==> src/rtl/nes_joypad_emu.sv <==
// rtl/nes_joypad_emu.sv - NES standard-controller (CD4021-style) serial responder
//
// Purpose: answers the console's latch/clock strobes with button state, one
// bit per shift clock, with optional turbo modulation on A and B.
//
// Ports:
//   clk              system clock (single domain)
//   rst_n            asynchronous active-low reset
//   buttons_in[7:0]  pressed = 1; A,B,Select,Start,Up,Down,Left,Right (async)
//   turbo_en_in[1:0] [0] turbo on A, [1] turbo on B (async)
//   jp_latch_in      console latch strobe (async)
//   jp_clk_in        console shift clock (async)
//   jp_data_out      registered serial data, inverted at the pin when INVERT_OUT
//   frame_strobe_out one-cycle pulse when the latch deasserts
//   shift_cnt_out    shifts since last latch, saturating at 8
module nes_joypad_emu #(
    parameter logic INVERT_OUT        = 1'b1,
    parameter logic LATCH_ACTIVE_HIGH = 1'b1,
    parameter logic SHIFT_ON_RISE     = 1'b1,
    parameter int   TURBO_DIV_BITS    = 20
) (
    input  logic       clk,
    input  logic       rst_n,
    input  logic [7:0] buttons_in,
    input  logic [1:0] turbo_en_in,
    input  logic       jp_latch_in,
    input  logic       jp_clk_in,
    output logic       jp_data_out,
    output logic       frame_strobe_out,
    output logic [3:0] shift_cnt_out
);

    // Reset levels chosen so that releasing reset with idle pins never looks
    // like a latch deassertion or a qualifying clock edge.
    localparam logic LATCH_IDLE = ~LATCH_ACTIVE_HIGH;
    localparam logic CLK_IDLE   = SHIFT_ON_RISE;

    localparam logic [TURBO_DIV_BITS-1:0] TURBO_ONE = {{(TURBO_DIV_BITS-1){1'b0}}, 1'b1};

    logic [1:0]                r_latch_sync;
    logic [1:0]                r_clk_sync;
    logic                      r_latch_d;
    logic                      r_clk_d;
    logic [7:0]                r_btn_s1;
    logic [7:0]                r_btn_s2;
    logic [1:0]                r_turbo_s1;
    logic [1:0]                r_turbo_s2;
    logic [TURBO_DIV_BITS-1:0] r_turbo_cnt;
    logic                      r_turbo_phase;
    logic [7:0]                r_shift;
    logic [3:0]                r_shift_cnt;
    logic                      r_data_pin;
    logic                      r_frame;

    logic       w_latch_act;
    logic       w_latch_was;
    logic       w_clk_rise;
    logic       w_clk_fall;
    logic       w_shift_edge;
    logic [7:0] w_eff_btn;
    logic [7:0] w_shift_nxt;
    logic [3:0] w_cnt_nxt;

    // Synchronizers plus one extra stage on latch/clock for edge detection.
    always_ff @(posedge clk or negedge rst_n) begin
        if (!rst_n) begin
            r_latch_sync <= {2{LATCH_IDLE}};
            r_clk_sync   <= {2{CLK_IDLE}};
            r_latch_d    <= LATCH_IDLE;
            r_clk_d      <= CLK_IDLE;
            r_btn_s1     <= 8'h00;
            r_btn_s2     <= 8'h00;
            r_turbo_s1   <= 2'b00;
            r_turbo_s2   <= 2'b00;
        end else begin
            r_latch_sync <= {r_latch_sync[0], jp_latch_in};
            r_clk_sync   <= {r_clk_sync[0], jp_clk_in};
            r_latch_d    <= r_latch_sync[1];
            r_clk_d      <= r_clk_sync[1];
            r_btn_s1     <= buttons_in;
            r_btn_s2     <= r_btn_s1;
            r_turbo_s1   <= turbo_en_in;
            r_turbo_s2   <= r_turbo_s1;
        end
    end

    always_comb begin
        w_latch_act  = (r_latch_sync[1] == LATCH_ACTIVE_HIGH);
        w_latch_was  = (r_latch_d == LATCH_ACTIVE_HIGH);
        w_clk_rise   = r_clk_sync[1] & ~r_clk_d;
        w_clk_fall   = ~r_clk_sync[1] & r_clk_d;
        w_shift_edge = SHIFT_ON_RISE ? w_clk_rise : w_clk_fall;
    end

    // Free-running turbo divider; phase flips each time the counter wraps.
    always_ff @(posedge clk or negedge rst_n) begin
        if (!rst_n) begin
            r_turbo_cnt   <= '0;
            r_turbo_phase <= 1'b1;
        end else begin
            r_turbo_cnt <= r_turbo_cnt + TURBO_ONE;
            if (&r_turbo_cnt) begin
                r_turbo_phase <= ~r_turbo_phase;
            end
        end
    end

    always_comb begin
        w_eff_btn    = r_btn_s2;
        w_eff_btn[0] = r_btn_s2[0] & (~r_turbo_s2[0] | r_turbo_phase);
        w_eff_btn[1] = r_btn_s2[1] & (~r_turbo_s2[1] | r_turbo_phase);
    end

    // Latch active: parallel load. First inactive cycle after latch: hold,
    // so a clock edge coinciding with latch release never shifts. Otherwise
    // shift right with 1s filling in from the top.
    always_comb begin
        w_shift_nxt = r_shift;
        w_cnt_nxt   = r_shift_cnt;
        if (w_latch_act) begin
            w_shift_nxt = w_eff_btn;
            w_cnt_nxt   = 4'd0;
        end else if (w_latch_was) begin
            w_shift_nxt = r_shift;
            w_cnt_nxt   = r_shift_cnt;
        end else if (w_shift_edge) begin
            w_shift_nxt = {1'b1, r_shift[7:1]};
            if (r_shift_cnt != 4'd8) begin
                w_cnt_nxt = r_shift_cnt + 4'd1;
            end
        end
    end

    always_ff @(posedge clk or negedge rst_n) begin
        if (!rst_n) begin
            r_shift     <= 8'h00;
            r_shift_cnt <= 4'd0;
            r_data_pin  <= INVERT_OUT;
            r_frame     <= 1'b0;
        end else begin
            r_shift     <= w_shift_nxt;
            r_shift_cnt <= w_cnt_nxt;
            // Output register tracks the next bit 0 so data and count move together.
            r_data_pin  <= w_shift_nxt[0] ^ INVERT_OUT;
            r_frame     <= w_latch_was & ~w_latch_act;
        end
    end

    assign jp_data_out      = r_data_pin;
    assign frame_strobe_out = r_frame;
    assign shift_cnt_out    = r_shift_cnt;

endmodule

==> config.mk <==
export PLATFORM = asap7
export DESIGN_NAME = nes_joypad_emu
export DESIGN_NICKNAME = d
export VERILOG_FILES = /design/src/rtl/nes_joypad_emu.sv
export SDC_FILE = /design/constraint.sdc
export NUM_CORES = 1
export LEC_CHECK = 0
export BUFFER_PORTS_ARGS = -buffer_cell BUFx4_ASAP7_75t_R
export CORE_MARGIN = 2
export CORE_UTILIZATION = 40
export CORNER = BC
export CTS_CLUSTER_DIAMETER = 8
export DETAILED_ROUTE_END_ITERATION = 8
export PLACE_DENSITY = 0.64
export SLEW_MARGIN = 20
export SYNTH_ARGS = -nofsm -noshare
export SYNTH_HDL_FRONTEND = slang
export SYNTH_SLANG_ARGS = --single-unit
==> constraint.sdc <==
# times in ps, capacitances in fF
create_clock -name clk -period 560 [get_ports clk]
set_input_delay 112 -clock clk [delete_from_list [all_inputs] [get_ports clk]]
set_output_delay 112 -clock clk [all_outputs]
set_load 10 [all_outputs]
==> Implementation_results.wiki, run 1 <==
{| class="wikitable"
! Metric !! Value
|-
| Share of power burned in the clock network || 0.508
|-
| Total global-route track usage || 0.0333
|-
| Number of maximum-capacitance constraint violations || 0
|-
| Vertical extent of the die || between 10 and 15 um
|-
| Combined flip-flop and latch cell area || 23.1 um2
|-
| Net Sw Frac || 0.251
|-
| Critical setup path kind || flip-flop to output port
|-
| Unrepaired setup endpoints after global routing || false
|-
| Largest fanout on the critical path || 4
|-
| IR Drop Worst-Case VDD || between 0.0015 and 0.002 V
|-
| Final weighted congestion in routability-driven placement || around 0.54
|-
| Total core area || ~82 um2
|-
| Worst clock skew || roughly 3.3 ps
|-
| Cell area after placement || roughly 41 um2
|-
| Kind of end point of the critical path || output port
|-
| First-pass GRT wire length || approximately 760 um
|-
| Number of endpoints with negative hold slack in the final report || 0
|-
| Max-slew violation count || 0
|-
| WL per Instance || 1.30 um
|-
| Post-CTS setup-driven buffer insertion count || 0
|-
| Post-route fraction of the period consumed by the critical path || 0.460
|-
| Clock tree from TritonCTS || built
|-
| Leading register cell type out of synthesis || DFFASRHQNx1
|-
| Ratio of total power to cell area || approximately 7000 mW/mm2
|-
| Register area share after synthesis || 0.668
|-
| Number of buffers created by CTS || 9
|-
| Critical path data arrival time || roughly 150 ps
|-
| M3 wire length || slightly below 200 um
|-
| IO Count || 20
|-
| Kind of launch point of the worst setup path || flip-flop
|-
| Remaining antenna violation count after routing || 0
|-
| Sequential power share || 0.418
|-
| Number of clock sinks || 61
|-
| Worst-case headroom to the max-slew limit || 0.585
|-
| Antenna diode count || 0
|-
| I/O Buffers || 19
|-
| Hold buffer count at CTS || 0
|-
| Leak Pwr || 0.0172 uW
|-
| Number of cells upsized or downsized after cts || 0
|-
| Sum Neg Setup Slack || 0 ps
|-
| Area added between synthesis and finish || 23.1%
|-
| Distinct cell type count of the synthesized netlist || 26
|-
| Switching power || 75.5 uW
|-
| Synthesized area divided by synthesized cell count || around 0.19 um2
|-
| Post-route cell area || 42.7 um2
|-
| Clock transition at the registers of the reported paths || ~22 ps
|-
| Fin crit period || ~260 ps
|-
| Clock latency on the worst-skew pair || around 44 ps
|-
| Status || complete, no violations
|-
| M4 routed WL || between 40 and 50 um
|-
| Per-cell via count in the routed design || roughly 5.4
|-
| WP data required || 448 ps
|-
| Post-synthesis cell area || roughly 35 um2
|-
| Proportion of power drawn by combinational gates || 0.074
|-
| Count of placed standard cells in the final layout, fillers left out || 335
|-
| Top metal layer carrying routed signals || M5
|-
| HPWL after DPL || between 300 and 400 um
|-
| Synthesized netlist cell count || 181
|-
| Total DRC errors in the routed layout || 0
|-
| Number of buffers between clock root and the deepest sink || 2
|-
| Routed length on M2 || between 150 and 200 um
|-
| # rows || 33
|-
| #FFs+latches synth || 61
|-
| Syn. warnings || 1
|-
| Number of global-route vias before repair || 1,689
|-
| Filler instances || between 400 and 500
|-
| Fmax achieved || slightly below 4 GHz
|-
| Number of DRC markers in iteration 0 || 44
|-
| Vias post-DR || ~1,800
|-
| Initial standard-cell utilization of the core || 0.421
|-
| Area of the die || approximately 180 um2
|-
| Int Pwr || 225 uW
|-
| Net count, final || ~280
|-
| H-Tree Level Count || 3
|-
| Aggregate global routing overflow || 0
|-
| Total wirelength of the detailed-routed design || about 440 um
|-
| Maximum number of pins on one net before global-route repair || 62
|-
| Number of placed instances, taps included || about 320
|-
| Number of iterations in the first detailed-routing pass || 2
|-
| Path class of the lowest-slack min-delay path || flip-flop to flip-flop
|-
| Number of failing setup endpoints in the final timing report || 0
|-
| Post-synthesis async set-or-reset flop share || 1.00
|-
| Area of combinational cells with multiple inputs || between 9 and 10 um2
|-
| Fraction of final layout cells sized beyond drive strength 1 || 0.242
|-
| Pin slew with the least headroom to its limit || approximately 130 ps
|-
| Die Wd || roughly 13 um
|-
| Clock Root Buffer || BUFx2
|}
logic make-up after synthesis:
group,synth area share
flip-flops,0.668
AND/OR/NAND/NOR,0.120
buffers and inverters,0.0526
AO/OA/AOI/OAI,0.0884
XOR/XNOR,0.0699
other,0.00126
per-stage QoR:
stage	setup WS [ps]	hold WS, ps	power, uW	util
2_1_floorplan	346	30.8	143	-
3_3_place_gp	334	31.0	151	0.493
3_5_place_dp	331	31.1	152	0.493
4_1_cts	300	30.3	303	0.519
5_1_grt	294	30.8	310	0.519
6_report	302	29.6	301	0.519
area by class of cell:
cell class,count,area share
Sequential cell,61,0.542
Inverter,28,0.0287
Clock buffer,16,0.0499
Timing Repair Buffer,19,0.0455
Tap cell,66,0.0451
Multi-Input combinational cell,84,0.226
Tie cell,61,0.0625
power by group through the flow:
| stage | clock (uW) | sequential, uW | combinational, uW |
|---|---|---|---|
| after floorplan | 0 | 128 | 15.6 |
| after global placement | 0 | 129 | 22.3 |
| after detailed placement | 0 | 129 | 22.4 |
| after CTS | 155 | 126 | 22.5 |
| after global routing | 161 | 126 | 23.8 |
| final | 153 | 126 | 22.3 |
per-layer routing:
layer / GRT usage / vias up
M1: - / 696
M2: 0.0672 / 1016
M3: 0.0572 / 79
M4: 0.0188 / 16
M5: 0.0229 / 0
M6: 0 / 0
M7: 0 / -
state kept, by name (all words and copies together), names as in the netlist:
name,count
frame_strobe_out,1
jp_data_out,1
r_btn_s1,8
r_btn_s2,8
r_clk_d,1
r_clk_sync,2
r_latch_d,1
r_latch_sync,2
r_shift,8
r_turbo_cnt,20
r_turbo_phase,1
r_turbo_s1,2
r_turbo_s2,2
shift_cnt_out,4
synth_stat cells, types with 5 or more instances:
cell type,n,share of area
AOI211x1,5,0.025
OR3x1,5,0.013
AO21x1,9,0.023
XOR2x2,13,0.060
INVx1,28,0.035
AND4x1,7,0.021
OR5x1,5,0.017
BUFx2,5,0.011
DFFASRHQNx1,61,0.67
AND2x2,8,0.020
OAI21x1,7,0.024
worst max-delay path, stage by stage, from the launching register on:
cell	delay, ps
DFFASRHQNx1	53
INVx1	18
BUFx4	29
layout by cell type, fill, tap and decap left out:
cell type	count
XNOR2x1	1
DFFASRHQNx1	61
XOR2x2	13
AND3x1	4
OR3x1	5
NAND2x1	3
TIEHIx1	61
AO21x1	9
BUFx2	10
OR4x1	3
AND4x1	7
AOI211x1	5
OR2x2	2
AOI21x1	4
BUFx4	19
OAI21x1	7
XNOR2x2	1
OR5x1	5
BUFx12	6
NOR2x1	1
OR4x2	1
OA211x2	1
INVx1	28
OR3x2	3
OR3x4	1
AND2x2	8
worst paths after layout:
kind | startpoint | to | slack (ps) | cells past startpoint
setup / recovery | shift_cnt_out[0]$_DFFE_PN0P_ | shift_cnt_out[0] | 302 | 2
setup reg to reg | r_turbo_cnt[0]$_DFF_PN0_ | r_turbo_cnt[16]$_DFF_PN0_ | 327 | 4
min in group asynchronous | rst_n | r_turbo_cnt[6]$_DFF_PN0_ | 77 | 1
max in group asynchronous | rst_n | jp_data_out$_DFF_PN1_ | 413 | 1
hold / removal | r_turbo_s1[0]$_DFF_PN0_ | r_turbo_s2[0]$_DFF_PN0_ | 30 | 1
hold reg to reg | r_turbo_s1[0]$_DFF_PN0_ | r_turbo_s2[0]$_DFF_PN0_ | 30 | 1
Power figures use the tool's default switching activity.
==> run 2: changes to the inputs <==
--- a/config.mk
+++ b/config.mk
@@ -5,13 +5,14 @@
 export SDC_FILE = /design/constraint.sdc
 export NUM_CORES = 1
 export LEC_CHECK = 0
+export ABC_AREA = 1
 export BUFFER_PORTS_ARGS = -buffer_cell BUFx4_ASAP7_75t_R
 export CORE_MARGIN = 2
 export CORE_UTILIZATION = 40
 export CORNER = BC
 export CTS_CLUSTER_DIAMETER = 8
 export DETAILED_ROUTE_END_ITERATION = 8
-export PLACE_DENSITY = 0.64
+export PLACE_DENSITY = 0.66
 export SLEW_MARGIN = 20
 export SYNTH_ARGS = -nofsm -noshare
 export SYNTH_HDL_FRONTEND = slang
==> constraint.sdc (replaced) <==
# times in ps, capacitances in fF
create_clock -name clk -period 220 [get_ports clk]
set_input_delay 44 -clock clk [delete_from_list [all_inputs] [get_ports clk]]
set_output_delay 44 -clock clk [all_outputs]
set_load 10 [all_outputs]
==> run 2 against run 1 <==
Net effect: sequential power rose to 2.7 times the previous value; via count increased by 9.9%; final cell count rose by 16%; non-clock buffer count up 14; critical endpoint unchanged; largest cell class unchanged; highest routed layer unchanged.
==> Implementation_results.wiki, run 2 <==
{| class="wikitable"
! Metric !! Value
|-
| Clock latency on the worst-skew pair || between 40 and 50 ps
|-
| Final cell utilization of the core || 0.525
|-
| Count of placed standard cells in the final layout, fillers left out || between 300 and 400
|-
| H-Tree Level Count || 3
|-
| Die Wd || 13.6 um
|-
| Most utilized layer in the global route result || M2
|-
| Register area share after synthesis || 0.630
|-
| Largest Register || r_turbo_cnt
|-
| Most repeated cell in the gate-level netlist after synthesis || DFFASRHQNx1
|-
| Ratio of total power to cell area || approximately 17,000 mW/mm2
|-
| Synthesized area divided by synthesized cell count || roughly 0.17 um2
|-
| Fin crit period || 190 ps
|-
| Area fraction of the dominant cell type after synthesis || 0.630
|-
| Total global-route track usage || 0.0353
|-
| Fmax achieved || between 5 and 6 GHz
|-
| Unrepaired setup endpoints after global routing || false
|-
| Distinct cell type count of the synthesized netlist || 26
|-
| Clock transition at the registers of the reported paths || approximately 24 ps
|-
| Worst path slowest cell || DFFASRHQNx1
|-
| Max-slew violation count || 0
|-
| Leading cell types by total area after synthesis || DFFASRHQNx1, NOR2x1, XOR2x2
|-
| M4 GRT Util || 0.0187
|-
| Clock Root Buffer || BUFx2
|-
| # rows || 34
|-
| Top library cells by usage in the layout, fill and taps aside || DFFASRHQNx1, TIEHIx1, INVx1, NOR2x1, BUFx2
|-
| Total wirelength of the detailed-routed design || around 470 um
|-
| Initial standard-cell utilization of the core || 0.420
|-
| IO Count || 20
|-
| Number of placed instances, taps included || roughly 360
|-
| Cell area after placement || around 43 um2
|-
| WL per Instance || approximately 1.2 um
|-
| Critical setup path kind || flip-flop to output port
|-
| Sum Neg Setup Slack || 0 ps
|-
| Filler instances || around 440
|-
| Number of buffers created by CTS || 9
|-
| Largest fanout on the critical path || 3
|-
| Clock tree from TritonCTS || built
|-
| Vias post-DR || between 1,500 and 2,000
|-
| Post-CTS setup-driven buffer insertion count || 0
|-
| Vertical extent of the die || around 14 um
|-
| Maximum number of pins on one net before global-route repair || 51
|-
| Number of global-route vias before repair || between 1,500 and 2,000
|-
| Aggregate global routing overflow || 0
|-
| M3 Use GR || 0.0624
|-
| Worst R2R Setup Slack || roughly 38 ps
|-
| Most used standard cells in the synthesized netlist || DFFASRHQNx1, INVx1, NOR2x1
|-
| Total buffers and inverters traversed by the critical path || 2
|-
| Antenna diode count || 0
|-
| Cell family contributing the most delay on the critical path || flip-flops
|-
| Post-synthesis cell area || ~37 um2
|-
| Worst-case headroom to the max-slew limit || 0.708
|-
| Combined flip-flop and latch cell area || 23.1 um2
|-
| Post-route fraction of the period consumed by the critical path || 0.864
|-
| #FFs+latches synth || 61
|-
| First-pass GRT wire length || ~820 um
|-
| Total core area || a little under 90 um2
|-
| WP data required || approximately 180 ps
|-
| Number of failing setup endpoints in the final timing report || 0
|-
| Cell type with the highest aggregate area in the netlist || DFFASRHQNx1
|-
| Post-route cell area || ~46 um2
|-
| Area of combinational cells with multiple inputs || ~11 um2
|-
| Kind of launch point of the worst setup path || flip-flop
|-
| Critical path data arrival time || about 150 ps
|-
| Status || complete, no violations
|-
| Number of clock sinks || between 60 and 70
|-
| HPWL after DPL || around 340 um
|-
| Number of endpoints with negative hold slack in the final report || 0
|-
| Syn. warnings || 1
|-
| Critical-path cell list || INVx1 > BUFx4
|-
| Worst clock skew || between 4 and 5 ps
|-
| Per-cell via count in the routed design || approximately 5.1
|-
| Global Route M2 Usage || 0.0736
|-
| I/O Buffers || 19
|-
| Net count, final || 328
|-
| Number of maximum-capacitance constraint violations || 0
|-
| Number of buffers between clock root and the deepest sink || 2
|-
| Total DRC errors in the routed layout || 0
|-
| Area added between synthesis and finish || 24.8%
|-
| Area of the die || 184 um2
|-
| Leading register cell type out of synthesis || DFFASRHQNx1
|-
| Pin slew with the least headroom to its limit || just over 90 ps
|-
| Flip-flop count of the largest register, all copies and words added || 20
|-
| Path class of the lowest-slack min-delay path || primary input to asynchronous set/reset pin
|-
| Fraction of final layout cells sized beyond drive strength 1 || 0.266
|-
| Final weighted congestion in routability-driven placement || about 0.54
|-
| Post-synthesis async set-or-reset flop share || 1.00
|-
| Leak Pwr || between 0.015 and 0.02 uW
|-
| Remaining antenna violation count after routing || 0
|-
| Worst stage delay on the critical path || ~53 ps
|-
| IR Drop Worst-Case VDD || between 0.004 and 0.005 V
|-
| Kind of end point of the critical path || output port
|-
| Synthesized netlist cell count || about 210
|-
| Number of DRC markers in iteration 0 || 48
|-
| Number of iterations in the first detailed-routing pass || 3
|}
## run 2: cell types whose count changed after synthesis, moves of 5 or more
cell     before  now
NOR2x1        1   29
AO221x1       0    6
INVx1        28   45
NAND2x1       3    8
AND4x1        7    1
AO21x1        9    3
OR5x1         5    0
BUFx2         5    0
## run 2: cells by family after synthesis
| group | share of synthesized area |
|---|---|
| flip-flops | 0.630 |
| AND/OR/NAND/NOR | 0.163 |
| buffers and inverters | 0.0652 |
| AO/OA/AOI/OAI | 0.0831 |
| XOR/XNOR | 0.0568 |
| other | 0.00119 |
## run 2: area by class of cell
class,instances,share of cell area
flip-flops and latches,61,0.505
multi-input cells,99,0.243
repair buffers,33,0.0653
tie cells,61,0.0583
inverters,49,0.0491
well taps,68,0.0433
clock buffers,12,0.0284
clock inverters,4,0.00733
## run 2: final timing paths
kind / from / to / cells past startpoint
setup reg to reg: r_turbo_cnt[0]$_DFF_PN0_ / r_turbo_cnt[16]$_DFF_PN0_ / 7
min in group clk: buttons_in[6] / r_btn_s1[6]$_DFF_PN0_ / 2
max in group asynchronous: rst_n / shift_cnt_out[1]$_DFFE_PN0P_ / 2
hold / removal: rst_n / r_btn_s1[3]$_DFF_PN0_ / 1
setup / recovery: shift_cnt_out[0]$_DFFE_PN0P_ / shift_cnt_out[0] / 2
hold reg to reg: r_turbo_s1[1]$_DFF_PN0_ / r_turbo_s2[1]$_DFF_PN0_ / 1
## run 2: stage by stage
step | hold WS [ps] | power [uW] | worst slack [ps]
2_1_floorplan | 18.2 | 439 | 50.3
3_3_place_gp | 31.0 | 476 | 45.1
3_5_place_dp | 31.1 | 478 | 41.5
4_1_cts | 9.51 | 785 | 26.7
5_1_grt | 6.58 | 806 | 20.9
6_report | 10.8 | 779 | 29.8
## run 2: power by group
part	internal, uW	leakage [uW]	switching (uW)
clock network	147	0.00124	160
logic	49.3	0.0106	84.2
registers	324	0.00687	13.6
## run 2: what timing repair did
action / 4_1_cts / 5_1_grt
endpoints found under the hold margin: 12 / 0
gates resized for setup: 0 / 0
hold buffers: 12 / 0
## run 2: routing by layer
| metal | part of all wire | wire (um) | vias up |
|---|---|---|---|
| M7 | 0 | 0 | - |
| M6 | 0 | 0 | 0 |
| M5 | 0.049 | 23 | 0 |
| M4 | 0.11 | 50 | 15 |
| M3 | 0.46 | 218 | 84 |
| M2 | 0.38 | 181 | 1105 |
| M1 | - | - | 781 |
==> run 3: changes to the inputs <==
--- a/config.mk
+++ b/config.mk
@@ -5,15 +5,15 @@
 export SDC_FILE = /design/constraint.sdc
 export NUM_CORES = 1
 export LEC_CHECK = 0
-export ABC_AREA = 1
 export BUFFER_PORTS_ARGS = -buffer_cell BUFx4_ASAP7_75t_R
 export CORE_MARGIN = 2
 export CORE_UTILIZATION = 40
 export CORNER = BC
 export CTS_CLUSTER_DIAMETER = 8
 export DETAILED_ROUTE_END_ITERATION = 8
+export MAX_ROUTING_LAYER = M5
 export PLACE_DENSITY = 0.66
-export SLEW_MARGIN = 20
+export SLEW_MARGIN = 10
 export SYNTH_ARGS = -nofsm -noshare
 export SYNTH_HDL_FRONTEND = slang
 export SYNTH_SLANG_ARGS = --single-unit
==> run 3 against run 2 <==
Net effect: first-iteration DRC count rose by 27%; critical path type is now flip-flop to flip-flop; sequential power fell by 6%; setup slack got worse by 15 ps; largest cell class unchanged.
==> Implementation_results.wiki, run 3 (synthesis gave the netlist of run 1 again) <==
{| class="wikitable"
! Metric !! Value
|-
| Status || complete, no violations
|-
| IR Drop Worst-Case VDD || 0.00294 V
|-
| Vias post-DR || roughly 1,900
|-
| Flip-flop count of the largest register, all copies and words added || 20
|-
| Largest fanout on the critical path || 9
|-
| Total core area || slightly above 80 um2
|-
| First-pass GRT wire length || slightly above 800 um
|-
| Clock transition at the registers of the reported paths || 23 ps
|-
| Number of DRC markers in iteration 0 || a little over 60
|-
| Pin slew with the least headroom to its limit || 102 ps
|-
| Aggregate global routing overflow || 0
|-
| Post-route cell area || roughly 44 um2
|-
| Place WS || 18.6 ps
|-
| Number of clock sinks || 61
|-
| Final hold slack || between 6 and 7 ps
|-
| HPWL after DPL || between 300 and 400 um
|-
| Number of iterations in the first detailed-routing pass || 2
|-
| Ratio of total power to cell area || roughly 16,000 mW/mm2
|-
| # rows || 33
|-
| Area added between synthesis and finish || 26.1%
|-
| WP data required || 252 ps
|-
| Number of cells upsized or downsized after cts || 0
|-
| Worst r2r path cells || 4
|-
| Total global-route track usage || 0.0469
|-
| Count of placed standard cells in the final layout, fillers left out || 354
|-
| Start point of the critical path || r_turbo_cnt[2]$_DFF_PN0_
|-
| Hold buffer count at CTS || 12
|-
| Net count, final || between 200 and 300
|-
| Clock tree from TritonCTS || built
|-
| WL per Instance || ~1.3 um
|-
| Number of global-route vias before repair || around 1,900
|-
| Worst-case headroom to the max-slew limit || 0.680
|-
| IO Count || 20
|-
| I/O Buffers || 19
|-
| Post-CTS setup-driven buffer insertion count || 0
|-
| Worst setup path end || r_turbo_cnt[16]$_DFF_PN0_
|-
| Setup slack of the critical path after layout || approximately 15 ps
|-
| Total wirelength of the detailed-routed design || roughly 470 um
|-
| Vertical extent of the die || between 10 and 15 um
|-
| Critical setup path kind || flip-flop to flip-flop
|-
| Clock Root Buffer || BUFx2
|-
| Number of buffers created by CTS || 9
|-
| Critical register-to-register path startpoint || r_turbo_cnt[2]$_DFF_PN0_
|-
| Die Wd || approximately 13 um
|-
| Fmax achieved || roughly 5 GHz
|-
| Number of buffers between clock root and the deepest sink || 2
|-
| Area of the die || roughly 180 um2
|-
| Number of endpoints with negative hold slack in the final report || 0
|-
| Largest Register || r_turbo_cnt
|-
| Sum Neg Setup Slack || 0 ps
|-
| Clock latency on the worst-skew pair || 45 ps
|-
| H-Tree Level Count || 3
|-
| Total DRC errors in the routed layout || 0
|-
| Number of placed instances, taps included || 326
|-
| Final weighted congestion in routability-driven placement || slightly below 0.6
|-
| Maximum number of pins on one net before global-route repair || 48
|-
| Number of maximum-capacitance constraint violations || 0
|-
| End of the worst register-to-register path || r_turbo_cnt[16]$_DFF_PN0_
|-
| Worst R2R Setup Slack || about 15 ps
|-
| Max-slew violation count || 0
|-
| Post-route fraction of the period consumed by the critical path || 0.933
|-
| Cell area after placement || 41.1 um2
|-
| Fin crit period || 205 ps
|-
| Leak Pwr || around 0.018 uW
|-
| Path class of the lowest-slack min-delay path || primary input to asynchronous set/reset pin
|-
| Top library cells by usage in the layout, fill and taps aside || DFFASRHQNx1, TIEHIx1, INVx1, BUFx2, BUFx4
|-
| Critical path data arrival time || 237 ps
|-
| Remaining antenna violation count after routing || 0
|-
| Kind of end point of the critical path || flip-flop
|-
| Per-cell via count in the routed design || between 5 and 6
|-
| Unrepaired setup endpoints after global routing || false
|-
| Filler instances || between 400 and 500
|-
| Number of failing setup endpoints in the final timing report || 0
|-
| Initial standard-cell utilization of the core || 0.421
|-
| Antenna diode count || 0
|-
| Fraction of final layout cells sized beyond drive strength 1 || 0.292
|-
| Kind of launch point of the worst setup path || flip-flop
|-
| Worst clock skew || around 3.5 ps
|}
==> run 3: cell count changes in the layout (fill, tap and decap cells not counted), moves of 5 or more <==
cell | previous run | this run
NAND2x1 | 8 | 3
OR5x1 | 0 | 5
NOR2x1 | 29 | 1
AND4x1 | 1 | 7
INVx1 | 45 | 28
AO21x1 | 3 | 9
BUFx3 | 2 | 7
AO221x1 | 6 | 0
==> run 3: final cells by class <==
type                            instances  area (um2)  share of cell area
Sequential cell                        61        23.1               0.530
Multi-Input combinational cell         84        9.65               0.221
Timing Repair Buffer                   38        3.43              0.0785
Tie cell                               61        2.67              0.0611
Tap cell                               66        1.92              0.0441
Clock buffer                           14        1.49              0.0341
Inverter                               28        1.22              0.0280
Clock inverter                          2       0.160             0.00367
==> run 3: through the flow <==
| stage | total power (uW) | util |
|---|---|---|
| global route | 715 | 0.531 |
| detailed placement | 387 | 0.500 |
| CTS | 695 | 0.531 |
| global placement | 387 | 0.500 |
| finish | 690 | 0.531 |
| floorplan | 365 | - |
==> run 3: power breakdown <==
group | internal [uW] | switching (uW) | leakage (uW)
clock | 156 | 151 | 0.00123
combinational | 25.0 | 38.9 | 0.00982
sequential | 310 | 9.14 | 0.00686
==> run 3: routing by layer <==
| metal | vias up | global-route usage | routed length (um) |
|---|---|---|---|
| M1 | 734 | - | - |
| M2 | 1092 | 0.0713 | 185 |
| M3 | 67 | 0.0653 | 223 |
| M4 | 15 | 0.0157 | 34 |
| M5 | 0 | 0.0263 | 28 |
| M6 | 0 | - | 0 |
| M7 | - | - | 0 |
==> run 3: how the worst min path moves through the flow <==
| stage | depth (start not counted) | to | slack [ps] | from |
|---|---|---|---|---|
| after floorplan | 0 | jp_data_out$_DFF_PN1_ | 18 | rst_n |
| after global placement | 1 | r_turbo_s2[0]$_DFF_PN0_ | 31 | r_turbo_s1[0]$_DFF_PN0_ |
| after detailed placement | 1 | r_btn_s2[3]$_DFF_PN0_ | 31 | r_btn_s1[3]$_DFF_PN0_ |
| after CTS | 2 | r_btn_s1[2]$_DFF_PN0_ | 11 | buttons_in[2] |
| after global routing | 1 | frame_strobe_out$_DFF_PN0_ | 6 | rst_n |
| final | 1 | frame_strobe_out$_DFF_PN0_ | 7 | rst_n |
==> run 3: worst max-delay path, stage by stage (launching register included) <==
cell	delay, ps
DFFASRHQNx1	51
OR5x1	37
OR3x1	40
OR5x1	38
XOR2x2	25
